**src/rtl/alu_issue_ctrl.sv**
```systemverilog
// Issue controller for an external 32-bit combinational ALU: decodes MIPS-style
// commands, drives the ALU from registers, and returns a registered response.
// Optional SLT support is enabled by defining ALU_ISSUE_SLT_EN.
module alu_issue_ctrl #(
  parameter int unsigned WIDTH = 32
) (
  input  logic             clk,
  input  logic             rst_n,
  input  logic             req_valid,
  output logic             req_ready,
  input  logic [1:0]       req_aluop,
  input  logic [5:0]       req_funct,
  input  logic [WIDTH-1:0] req_a,
  input  logic [WIDTH-1:0] req_b,
  output logic [WIDTH-1:0] alu_a,
  output logic [WIDTH-1:0] alu_b,
  output logic             alu_binvert,
  output logic             alu_carryin,
  output logic [1:0]       alu_operation,
  input  logic [WIDTH-1:0] alu_result,
  input  logic             alu_carryout,
  input  logic             alu_zero,
  output logic             rsp_valid,
  input  logic             rsp_ready,
  output logic [WIDTH-1:0] rsp_result,
  output logic             rsp_carry,
  output logic             rsp_zero,
  output logic             rsp_ovf,
  output logic             rsp_err
);

  typedef enum logic [1:0] {IDLE, EXEC, RESP} state_t;
  typedef enum logic [1:0] {K_ARITH, K_LOGIC, K_SLT, K_ILL} kind_t;

  state_t state;
  kind_t  kind;
  kind_t  d_kind;
  logic       d_binvert;
  logic       d_carryin;
  logic [1:0] d_op;

  always_comb begin
    d_kind    = K_ILL;
    d_binvert = 1'b0;
    d_carryin = 1'b0;
    d_op      = 2'b00;
    case (req_aluop)
      2'b00: begin
        d_kind = K_ARITH;
        d_op   = 2'b10;
      end
      2'b01: begin
        d_kind    = K_ARITH;
        d_op      = 2'b10;
        d_binvert = 1'b1;
        d_carryin = 1'b1;
      end
      2'b10: begin
        case (req_funct)
          6'b100000: begin
            d_kind = K_ARITH;
            d_op   = 2'b10;
          end
          6'b100010: begin
            d_kind    = K_ARITH;
            d_op      = 2'b10;
            d_binvert = 1'b1;
            d_carryin = 1'b1;
          end
          6'b100100: d_kind = K_LOGIC;
          6'b100101: begin
            d_kind = K_LOGIC;
            d_op   = 2'b01;
          end
`ifdef ALU_ISSUE_SLT_EN
          6'b101010: begin
            d_kind    = K_SLT;
            d_op      = 2'b10;
            d_binvert = 1'b1;
            d_carryin = 1'b1;
          end
`endif
          default: ;
        endcase
      end
      default: ;
    endcase
  end

  logic             ovf_c;
  logic             slt_bit;
  logic [WIDTH-1:0] n_result;
  logic             n_carry;
  logic             n_zero;
  logic             n_ovf;
  logic             n_err;

  // Overflow uses the registered operands, i.e. exactly what the ALU saw.
  always_comb begin
    ovf_c    = (alu_a[WIDTH-1] == (alu_b[WIDTH-1] ^ alu_binvert)) &&
               (alu_result[WIDTH-1] != alu_a[WIDTH-1]);
    slt_bit  = alu_result[WIDTH-1] ^ ovf_c;
    n_result = '0;
    n_carry  = 1'b0;
    n_zero   = 1'b0;
    n_ovf    = 1'b0;
    n_err    = 1'b0;
    case (kind)
      K_ARITH: begin
        n_result = alu_result;
        n_carry  = alu_carryout;
        n_zero   = alu_zero;
        n_ovf    = ovf_c;
      end
      K_LOGIC: begin
        n_result = alu_result;
        n_zero   = alu_zero;
      end
      K_SLT: begin
        n_result = {{(WIDTH-1){1'b0}}, slt_bit};
        n_zero   = ~slt_bit;
      end
      K_ILL: n_err = 1'b1;
    endcase
  end

  always_ff @(posedge clk) begin
    if (!rst_n) begin
      state         <= IDLE;
      kind          <= K_ILL;
      req_ready     <= 1'b1;
      alu_a         <= '0;
      alu_b         <= '0;
      alu_binvert   <= 1'b0;
      alu_carryin   <= 1'b0;
      alu_operation <= 2'b00;
      rsp_valid     <= 1'b0;
      rsp_result    <= '0;
      rsp_carry     <= 1'b0;
      rsp_zero      <= 1'b0;
      rsp_ovf       <= 1'b0;
      rsp_err       <= 1'b0;
    end else begin
      case (state)
        IDLE: begin
          if (req_valid) begin
            kind          <= d_kind;
            alu_a         <= (d_kind == K_ILL) ? '0 : req_a;
            alu_b         <= (d_kind == K_ILL) ? '0 : req_b;
            alu_binvert   <= d_binvert;
            alu_carryin   <= d_carryin;
            alu_operation <= d_op;
            req_ready     <= 1'b0;
            state         <= EXEC;
          end
        end
        EXEC: begin
          rsp_result <= n_result;
          rsp_carry  <= n_carry;
          rsp_zero   <= n_zero;
          rsp_ovf    <= n_ovf;
          rsp_err    <= n_err;
          rsp_valid  <= 1'b1;
          state      <= RESP;
        end
        RESP: begin
          if (rsp_ready) begin
            rsp_valid <= 1'b0;
            req_ready <= 1'b1;
            state     <= IDLE;
          end
        end
        default: state <= IDLE;
      endcase
    end
  end

endmodule

```
**config.mk**
```make
export PLATFORM = ihp-sg13g2
export DESIGN_NAME = alu_issue_ctrl
export DESIGN_NICKNAME = d
export VERILOG_FILES = /design/src/rtl/alu_issue_ctrl.sv
export SDC_FILE = /design/constraint.sdc
export NUM_CORES = 1
export LEC_CHECK = 0
export BUFFER_PORTS_ARGS = -buffer_cell sg13g2_buf_4
export CAP_MARGIN = 40
export CORE_MARGIN = 35
export CORE_UTILIZATION = 45
export CTS_BUF_LIST = sg13g2_buf_4
export DETAILED_ROUTE_END_ITERATION = 16
export HOLD_SLACK_MARGIN = 0.02
export PLACE_DENSITY_LB_ADDON = 0.25
export SETUP_SLACK_MARGIN = 0.2
export SYNTH_ARGS = -nofsm -noshare
export SYNTH_HDL_FRONTEND = slang
export SYNTH_SLANG_ARGS = --single-unit
```
**constraint.sdc**
```tcl
create_clock -name clk -period 1.6 [get_ports clk]
set_clock_uncertainty 0.2 [all_clocks]
set_input_delay 0.16 -clock clk [delete_from_list [all_inputs] [get_ports clk]]
set_output_delay 0.16 -clock clk [all_outputs]
set_load 0.005 [all_outputs]
```
==> results of run 1 <==
-- Yosys cell counts, drive strengths merged --
cell | number | area, um2
a21o | 2 | 27.2
a21oi | 45 | 414
a22oi | 2 | 21.7
and2 | 2 | 18.1
and4 | 1 | 14.5
buf | 30 | 472
dfrbpq | 109 | 5340
inv | 72 | 394
mux2 | 1 | 18.1
nand2 | 100 | 726
nand2b | 4 | 36.3
nand3 | 36 | 327
nand4 | 3 | 32.7
nor2 | 6 | 47.2
nor2b | 6 | 58.1
nor3 | 2 | 18.1
o21ai | 73 | 662
tiehi | 1 | 7.26
xor2 | 1 | 14.5
-- flip-flops by register name (all words and copies together) (netlist names), 2 cells and up --
| name | cells |
|---|---|
| alu_a | 32 |
| state | 2 |
| kind | 2 |
| rsp_result | 32 |
| alu_operation | 2 |
| alu_b | 32 |
-- path summary, 6_finish.rpt --
check | startpoint | endpoint | slack [ns] | depth (start not counted)
setup / recovery | rst_n | alu_a[10]$_SDFFE_PN0P_ | 0.20 | 8
hold / removal | req_funct[2] | kind[0]$_SDFFE_PN1P_ | 0.02 | 5
setup reg to reg | state[0]$_SDFFE_PN0P_ | alu_a[17]$_SDFFE_PN0P_ | 0.29 | 6
hold reg to reg | alu_b[16]$_SDFFE_PN0P_ | alu_b[16]$_SDFFE_PN0P_ | 0.09 | 2
-- metrics by stage --
step	hold slack, ns	worst slack (ns)
finish	0.0249	0.199
CTS	0.0293	0.202
global route	0.0217	0.189
detailed placement	0.0785	0.207
global placement	0.0749	0.224
floorplan	0.0697	0.461
-- area by class of cell --
| cell class | count | share of cell area (%) |
|---|---|---|
| clock inverters | 3 | 0.112 |
| repair buffers | 377 | 36.9 |
| clock buffers | 17 | 1.69 |
| inverters | 72 | 2.69 |
| flip-flops and latches | 109 | 36.5 |
| multi-input cells | 284 | 16.7 |
| tie cells | 109 | 5.41 |
-- where the power goes --
part / internal [mW] / total, mW / switching [mW]
logic: 0.419 / 0.691 / 0.273
clock network: 0.396 / 0.986 / 0.590
registers: 3.77 / 3.81 / 0.0389
total: 4.59 / 5.49 / 0.901
-- cells by family (layout without fill, tap and decap cells) --
family,after synthesis,count (layout),share of synthesized area [%]
XOR/XNOR,1,1,0.168
multiplexers,1,1,0.210
AO/OA/AOI/OAI,122,122,13.0
AND/OR/NAND/NOR,160,160,14.8
other,1,109,0.0839
flip-flops,109,109,61.8
buffers and inverters,102,469,10.0
-- routing by layer --
layer   part of all wire (%)  track usage, %
Metal5                 0.072               0
Metal4                   3.7           0.304
Metal3                    41            12.7
Metal2                    55            23.3
-- timing repair --
action	CTS	global route
hold endpoints to repair	107	0
setup buffers	0	10
endpoints found under the setup margin	0	58
gates resized for setup	0	12
hold buffers	109	0
-- worst reg2reg max path, delay by kind of cell, from the launching register on --
| family | cells | stage delay [ns] |
|---|---|---|
| AO/OA/AOI/OAI | 2 | 0.34 |
| flip-flops | 1 | 0.22 |
| AND/OR/NAND/NOR | 2 | 0.21 |
| buffers and inverters | 2 | 0.21 |
==> metrics.md, run 1 <==
| Metric | Value |
|---|---|
| Register Area | 5340 um2 |
| Synth Instances | 496 |
| Cells after DPL | 832 |
| Die Area | 43500 um2 |
| Synth cell types | 27 |
| Maximum VDD drop | 9.10 mV |
| Clock Latency Late Sink | 0.29 ns |
| Max clock buf depth | 2 |
| Rel. slew slack | 91.3% |
| CP Launch Type | input pin |
| Layout area overhead | 69.1% |
| Floorplan core area | 18300 um2 |
| Leakage | 386 nW |
| Failing checks | max-fanout violations |
| Number of inserted diodes | 0 |
| Most common cell after layout, fill and taps aside | buf_4 |
| Pwr Total | 5.49 mW |
| Max-fanout violation count | 1 |
| Multi-input logic area | 2440 um2 |
| Initial Util | 47.3% |
| DR pass1 iterations | 5 |
| Initial antenna violation count | 0 |
| Max Freq | 714 MHz |
| Max Cap Viol | 0 |
| Site Rows | 35 |
| Die Span Y | 209 um |
| DRT Wirelength | 29100 um |
| # Taps | 0 |
| DRC | 0 |
| WL per Instance | 29.9 um |
| H-tree depth | 4 |
| Area of the mapped netlist | 8650 um2 |
| CP Class | input pin to register |
| TritonCTS clock tree | built |
| CP bufs+invs | 5 |
| PortBufs | 215 |
| Iter 0 DRT Violations | 342 |
| Gr ovfl total | 0 |
| WL Metal3 | 11900 um |
| Total negative slack | 0 ns |
| #FFs+latches synth | 109 |
| Post-DP HPWL | 21100 um |
| Kind of end point of the critical path | register |
| Vias | 5073 |
| Worst slew pin tran | 0.217 ns |
| Fillcell total | 639 |
| Share of layout cells above drive strength 1 | 26.6% |
| Crit path max-delay family | buffers and inverters |
| ANT nets after route | 0 |
| Tmin final | 1.40 ns |
| Setup-failing EPs final | 0 |
| # IOs | 216 |
| Yosys Warn Count | 1 |
| Number of clock sinks | 109 |
| Tot GR Track Use | 8.79% |
| Critical path data required time | 1.55 ns |
| Clock slew at reported path FFs | 0.05 ns |
| Post-route cell area | 14600 um2 |
| First-pass GRT wire length | 41300 um |
| Nets | 1080 |
| Inserted Clock Buffers | 17 |
| Crit path cell chain | dlygate4sd3_1, buf_4, inv_2, a21oi_2, buf_2, buf_2, nand2_1, o21ai_1 |
| HP Class | input pin to register |
| Slowest stage cell, crit path | dlygate4sd3_1 |
| Status | complete, but fails checks |
| RSZ-0062 raised after global routing | yes |
| Placer Congestion | 0.594 |
| CTS root buffer | buf_4 |
| Via/cell ratio | 5.22 |
| Post-DP Area | 12500 um2 |
| Die Span X | 209 um |
| Routed wl Metal4 | 1090 um |
| Most frequent CP cell | buf_2 |
| Finished Core Util | 80.0% |
| Vias in the first global route | 5175 |
| Count of final hold-check violations | 0 |
| PwrDens | 375 nW/um2 |
| Commonest non-fill, non-tap cells in the layout | buf_4, tiehi, dfrbpq_1, dlygate4sd3_1, nand2_1 |
| CP max FO | 8 |
| Critical path arrival | 1.35 ns |
| Post-Layout Cell Count | 971 |
| Worst path max stage delay | 0.36 ns |
| Synthesized area per cell | 17.4 um2 |
| Sequential area share after synthesis | 61.8% |
| Metal2 Routed Length | 16000 um |
| Largest net degree at the start of global routing | 17 |
| Pins Over Slew Limit | 0 |
| Tcrit/Tclk final | 87.5% |
Power figures use the tool's default switching activity.
==> run 2: changes to the inputs <==
==> constraint.sdc (replaced) <==
create_clock -name clk -period 1.6 [get_ports clk]
set_clock_uncertainty 0.2 [all_clocks]
set_input_delay 0.24 -clock clk [delete_from_list [all_inputs] [get_ports clk]]
set_output_delay 0.24 -clock clk [all_outputs]
set_load 0.005 [all_outputs]
==> metrics.md, run 2 (synthesized netlist as in run 1, its figures left out) <==
| Metric | Value |
|---|---|
| Status | complete, but fails checks |
| Failing checks | max-fanout violations |
| Vias in the first global route | 5124 (-0.99%) |
| Leakage | 388 nW (+0.56%) |
| CTS root buffer | buf_4 |
| Max Freq | 728 MHz (+2.0%) |
| CP max FO | 4 (-4) |
| Max clock buf depth | 2 (unchanged) |
| Most common cell after layout, fill and taps aside | buf_4 |
| Rel. slew slack | 91.9% (+0.56 points) |
| Top Registers | alu_a: 32 flops, alu_b: 32 flops, rsp_result: 32 flops |
| CP Launch Type | input pin |
| H-tree depth | 4 (unchanged) |
| Die Span Y | 209 um (unchanged) |
| TritonCTS clock tree | built |
| Critical path data required time | 1.58 ns (+0.03 ns) |
| Routed wl Metal4 | 696 um (-36%) |
| PwrDens | 375 nW/um2 (about the same) |
| Number of clock sinks | 109 (unchanged) |
| ANT nets after route | 0 (unchanged) |
| DRT Wirelength | 27900 um (-4.1%) |
| # IOs | 216 (unchanged) |
| Clock Latency Late Sink | 0.29 ns (about the same) |
| CP Class | input pin to register |
| Kind of end point of the critical path | register |
| Fillcell total | 650 (+1.7%) |
| Max Cap Viol | 0 (unchanged) |
| Tmin final | 1.37 ns (-0.0271 ns) |
| Nets | 1072 (-0.74%) |
| Number of inserted diodes | 0 (unchanged) |
| DR pass1 iterations | 4 (-1) |
| Vias | 4815 (-5.1%) |
| Share of layout cells above drive strength 1 | 26.3% (-0.30 points) |
| Clock slew at reported path FFs | 0.05 ns (about the same) |
| HP Class | input pin to register |
| PortBufs | 215 (unchanged) |
| Largest net degree at the start of global routing | 17 (unchanged) |
| Floorplan core area | 18300 um2 (unchanged) |
| First-pass GRT wire length | 39900 um (-3.3%) |
| Finished Core Util | 79.5% (-0.44 points) |
| WL Metal3 | 11700 um (-1.9%) |
| Gr ovfl total | 0 (unchanged) |
| Total negative slack | 0 ns (unchanged) |
| Tot GR Track Use | 8.45% (-0.34 points) |
| Placer Congestion | 0.600 (+1.1%) |
| Die Area | 43500 um2 (unchanged) |
| Tcrit/Tclk final | 85.9% (-1.7 points) |
| Worst Hold Margin | 0.0482 ns (+0.0234 ns) |
| Count of final hold-check violations | 0 (unchanged) |
| Via/cell ratio | 5.00 (-4.3%) |
| Site Rows | 35 (unchanged) |
| Max-fanout violation count | 1 (unchanged) |
| Die Span X | 209 um (unchanged) |
| Initial antenna violation count | 0 (unchanged) |
| DRC | 0 (unchanged) |
| WL per Instance | 28.9 um (-3.3%) |
| Layout area overhead | 68.2% |
| Worst slew pin tran | 0.203 ns (-0.0141 ns) |
| Inserted Clock Buffers | 17 (unchanged) |
| Initial Util | 47.3% (unchanged) |
| RSZ-0062 raised after global routing | yes |
| Maximum VDD drop | 4.06 mV (-55%) |
| Pins Over Slew Limit | 0 (unchanged) |
| Iter 0 DRT Violations | 245 (-28%) |
| Critical path arrival | 1.35 ns (about the same) |
| Post-DP HPWL | 20900 um (-1.1%) |
| Commonest non-fill, non-tap cells in the layout | buf_4, tiehi, dlygate4sd3_1 |
| Metal2 Routed Length | 15400 um (-3.6%) |
| Pwr Total | 5.46 mW (-0.52%) |
| # Taps | 0 (unchanged) |
| Setup-failing EPs final | 0 (unchanged) |
==> run 2: changes by cell type in the layout (fill, tap and decap cells not counted), moves of 2 or more <==
cell,change
buf_1,-3
buf_2,-6
buf_4,+3
buf_8,-2
==> run 2: timing repair <==
action | in CTS | in global routing
resized for setup | 0 | 4
setup endpoints to repair | 1 | 23
setup buffers | 1 | 0
hold buffers | 109 | 0
pin swaps | 1 | 0
hold endpoints to repair | 106 | 0
gates cloned | 0 | 0
==> run 2: power breakdown <==
group          internal, mW  switching (mW)
logic                 0.414           0.263
clock network         0.395           0.574
registers              3.77          0.0389
==> run 2: cell type report <==
class	count	area [um2]	area share (%)
Clock buffer	17	247	1.70
Sequential cell	109	5340	36.7
Inverter	72	394	2.71
Tie cell	109	791	5.44
Timing Repair Buffer	369	5320	36.6
Clock inverter	3	16.3	0.112
Multi-Input combinational cell	284	2430	16.7
==> run 2: stage by stage <==
stage	instance area, um2	worst slack (ns)	cells
2_1_floorplan	9430	0.389	604
3_3_place_gp	12500	0.181	832
3_5_place_dp	12500	0.118	833
4_1_cts	14500	0.236	963
5_1_grt	14500	0.203	963
6_report	14500	0.226	963
==> run 2: final timing paths <==
path | startpoint | to | slack [ns] | cells after the start
worst min-delay path | req_funct[5] | alu_operation[0]$_SDFFE_PN0P_ | 0.05 | 4
worst max-delay path | req_valid | req_ready$_SDFFE_PN1P_ | 0.23 | 6
worst min register to register | alu_a[21]$_SDFFE_PN0P_ | alu_a[21]$_SDFFE_PN0P_ | 0.09 | 2
worst max register to register | state[0]$_SDFFE_PN0P_ | alu_operation[1]$_SDFFE_PN0P_ | 0.25 | 5
==> run 2: worst max-delay path, cell delays in order <==
cell,delay [ns]
buf_4,0.07
dlygate4sd3_1,0.36
nand2b_1,0.11
a21oi_1,0.11
o21ai_1,0.07
dlygate4sd3_1,0.38
==> run 2: metal layers <==
metal | global-route usage [%] | vias up | share of wire (%)
Metal2 | 21.6 | 2190 | 55
Metal4 | 0.213 | 2 | 2.5
Metal3 | 12.9 | 119 | 42
Metal5 | 0 | - | 0.043
Metal1 | - | 2504 | -
==> run 3: changes to the inputs <==
--- a/config.mk
+++ b/config.mk
@@ -5,12 +5,13 @@
 export SDC_FILE = /design/constraint.sdc
 export NUM_CORES = 1
 export LEC_CHECK = 0
-export BUFFER_PORTS_ARGS = -buffer_cell sg13g2_buf_4
 export CAP_MARGIN = 40
 export CORE_MARGIN = 35
 export CORE_UTILIZATION = 45
 export CTS_BUF_LIST = sg13g2_buf_4
 export DETAILED_ROUTE_END_ITERATION = 16
+export DONT_BUFFER_PORTS = 1
+export GPL_TIMING_DRIVEN = 0
 export HOLD_SLACK_MARGIN = 0.02
 export PLACE_DENSITY_LB_ADDON = 0.25
 export SETUP_SLACK_MARGIN = 0.2
==> constraint.sdc (replaced) <==
create_clock -name clk -period 1.6 [get_ports clk]
set_clock_uncertainty 0.2 [all_clocks]
set_input_delay 0.48 -clock clk [delete_from_list [all_inputs] [get_ports clk]]
set_output_delay 0.48 -clock clk [all_outputs]
set_load 0.005 [all_outputs]
==> metrics.md, run 3 (synthesized netlist as in run 1, its figures left out) <==
| Metric | Value |
|---|---|
| Initial antenna violation count | 0 (unchanged) |
| Worst slew pin tran | 0.191 ns (-0.0123 ns) |
| Max-fanout violation count | 1 (unchanged) |
| Max Freq | 613 MHz (-16%) |
| Launching point of the worst reg2reg path | state[1]$_SDFFE_PN0P_ |
| Fillcell total | 984 (+51%) |
| Maximum VDD drop | 4.55 mV (+12%) |
| Largest net degree at the start of global routing | 17 (unchanged) |
| Tmin final | 1.63 ns (+0.258 ns) |
| Number of inserted diodes | 0 (unchanged) |
| Min-Delay Endpoint | alu_b[19]$_SDFFE_PN0P_ |
| Die Span Y | 209 um (unchanged) |
| Commonest non-fill, non-tap cells in the layout | dfrbpq_1, tiehi, nand2_1 |
| Clock Latency Late Sink | 0.30 ns (about the same) |
| WHS Path Cells | 2 (-2) |
| Via/cell ratio | 5.35 (+6.9%) |
| Vias in the first global route | 3719 (-27%) |
| RSZ-0062 raised after global routing | yes |
| Tcrit/Tclk final | 102% (+16 points) |
| Rel. slew slack | 92.4% (+0.49 points) |
| Reg2reg setup slack | -0.03 ns (-0.28 ns) |
| Post-DP HPWL | 19400 um (-7.0%) |
| Initial Util | 47.3% (unchanged) |
| Post-DP Area | 9660 um2 (-23%) |
| Total negative slack | -0.0315 ns (-0.0315 ns) |
| Cells after DPL | 634 (-24%) |
| TritonCTS clock tree | built |
| Max Cap Viol | 0 (unchanged) |
| CTS root buffer | buf_4 |
| Reg2reg path depth | 16 (+11) |
| Worst Hold Margin | 0.0821 ns (+0.0339 ns) |
| DRC | 0 (unchanged) |
| Die Span X | 209 um (unchanged) |
| HP Class | input pin to register |
| Critical path data required time | 1.59 ns (about the same) |
| WL per Instance | 33.6 um (+16%) |
| CP max FO | 8 (+4) |
| Leakage | 531 nW (+37%) |
| Post-Layout Cell Count | 682 (-29%) |
| Setup-failing EPs final | 1 (+1) |
| Finished Core Util | 58.1% (-21 points) |
| ANT nets after route | 0 (unchanged) |
| First-pass GRT wire length | 31500 um (-21%) |
| Site Rows | 35 (unchanged) |
| # IOs | 216 (unchanged) |
| CP Class | input pin to register |
| Kind of end point of the critical path | register |
| Number of clock sinks | 109 (unchanged) |
| Iter 0 DRT Violations | 145 (-41%) |
| PortBufs | 0 (-100%) |
| Pins Over Slew Limit | 0 (unchanged) |
| HP Start | req_b[19] |
| Failing checks | max-fanout violations, negative setup slack |
| Critical path arrival | 1.62 ns (+0.27 ns) |
| DR pass1 iterations | 4 (unchanged) |
| Layout area overhead | 22.9% |
| Floorplan core area | 18300 um2 (unchanged) |
| Inserted Clock Buffers | 17 (unchanged) |
| Die Area | 43500 um2 (unchanged) |
| Clock slew at reported path FFs | 0.05 ns (about the same) |
| Share of layout cells above drive strength 1 | 10.6% (-16 points) |
| Max clock buf depth | 2 (unchanged) |
| Worst Slack Setup Final | -0.0315 ns (-0.258 ns) |
| Status | complete, but fails checks |
| Post-route cell area | 10600 um2 (-27%) |
| Pre-CTS WS | -0.735 ns (-0.853 ns) |
| Gr ovfl total | 0 (unchanged) |
| Placer Congestion | 0.592 (-1.4%) |
| Top Registers | alu_a: 32 flops, alu_b: 32 flops, rsp_result: 32 flops |
| Pwr Total | 5.12 mW (-6.1%) |
| PwrDens | 482 nW/um2 (+28%) |
| DRT Wirelength | 22900 um (-18%) |
| # Taps | 0 (unchanged) |
| H-tree depth | 4 (unchanged) |
| Critical R2R Capture | alu_operation[1]$_SDFFE_PN0P_ |
| Tot GR Track Use | 6.90% (-1.5 points) |
| Vias | 3646 (-24%) |
| Count of final hold-check violations | 0 (unchanged) |
| CP Launch Type | input pin |
| Nets | 791 (-26%) |
run 3: cell types whose count changed in the layout (fill, tap and decap cells not counted), moves of 2 or more:
cell and delta:
dlygate4sd3_1 -109, dfrbpq_1 +2, buf_2 +8, buf_4 -209, dfrbpq_2 -2, buf_16 +13
buf_8 +7, buf_1 +9
run 3: timing repair:
action | in CTS | in global routing
endpoints found under the setup margin | 88 | 92
setup buffers | 22 | 6
endpoints found under the hold margin | 0 | 0
hold buffers | 0 | 0
cloned | 0 | 0
gates resized for setup | 58 | 19
pin swaps | 8 | 11
run 3: final cells by class:
cell class                 count  area, um2  share of cell area [%]
tie                          109        791                    7.44
buffer                        30        517                    4.86
clock buffer                  17        247                    2.32
sequential                   109       5340                    50.2
clock inverter                 3       16.3                   0.154
inverter                      72        399                    3.75
timing repair buffer          58        880                    8.28
multi-input combinational    284       2440                    23.0
run 3: how the worst max path moves through the flow:
stage	startpoint	to	slack, ns	cells after the start
finish	rst_n	alu_operation[1]$_SDFFE_PN0P_	-0.03	15
global route	state[1]$_SDFFE_PN0P_	alu_operation[1]$_SDFFE_PN0P_	-0.14	16
CTS	state[1]$_SDFFE_PN0P_	alu_operation[1]$_SDFFE_PN0P_	0.05	16
detailed placement	rst_n	alu_a[21]$_SDFFE_PN0P_	-0.74	9
global placement	rst_n	alu_b[12]$_SDFFE_PN0P_	-0.03	7
floorplan	req_valid	alu_a[0]$_SDFFE_PN0P_	0.17	6
run 3: metal layers:
layer / track usage, % / routed length [um] / vias up
Metal1: - / - / 1943
Metal3: 11.6 / 10900 / 50
Metal4: 0 / 236 / 0
Metal5: 0 / 0 / -
Metal2: 16.5 / 11800 / 1653
run 3: power breakdown:
group,switching (mW),internal [mW]
clock network,0.568,0.395
logic,0.179,0.151
registers,0.0563,3.77
run 3: worst max-delay path: stages:
cell and delay [ns]:
buf_8 0.05, buf_4 0.11, nand4_1 0.14, buf_1 0.11, buf_1 0.07, buf_1 0.06, buf_1 0.06, buf_1 0.06
buf_1 0.06, buf_1 0.06, buf_1 0.06, buf_1 0.06, buf_1 0.07, a21oi_2 0.07, a21o_1 0.08
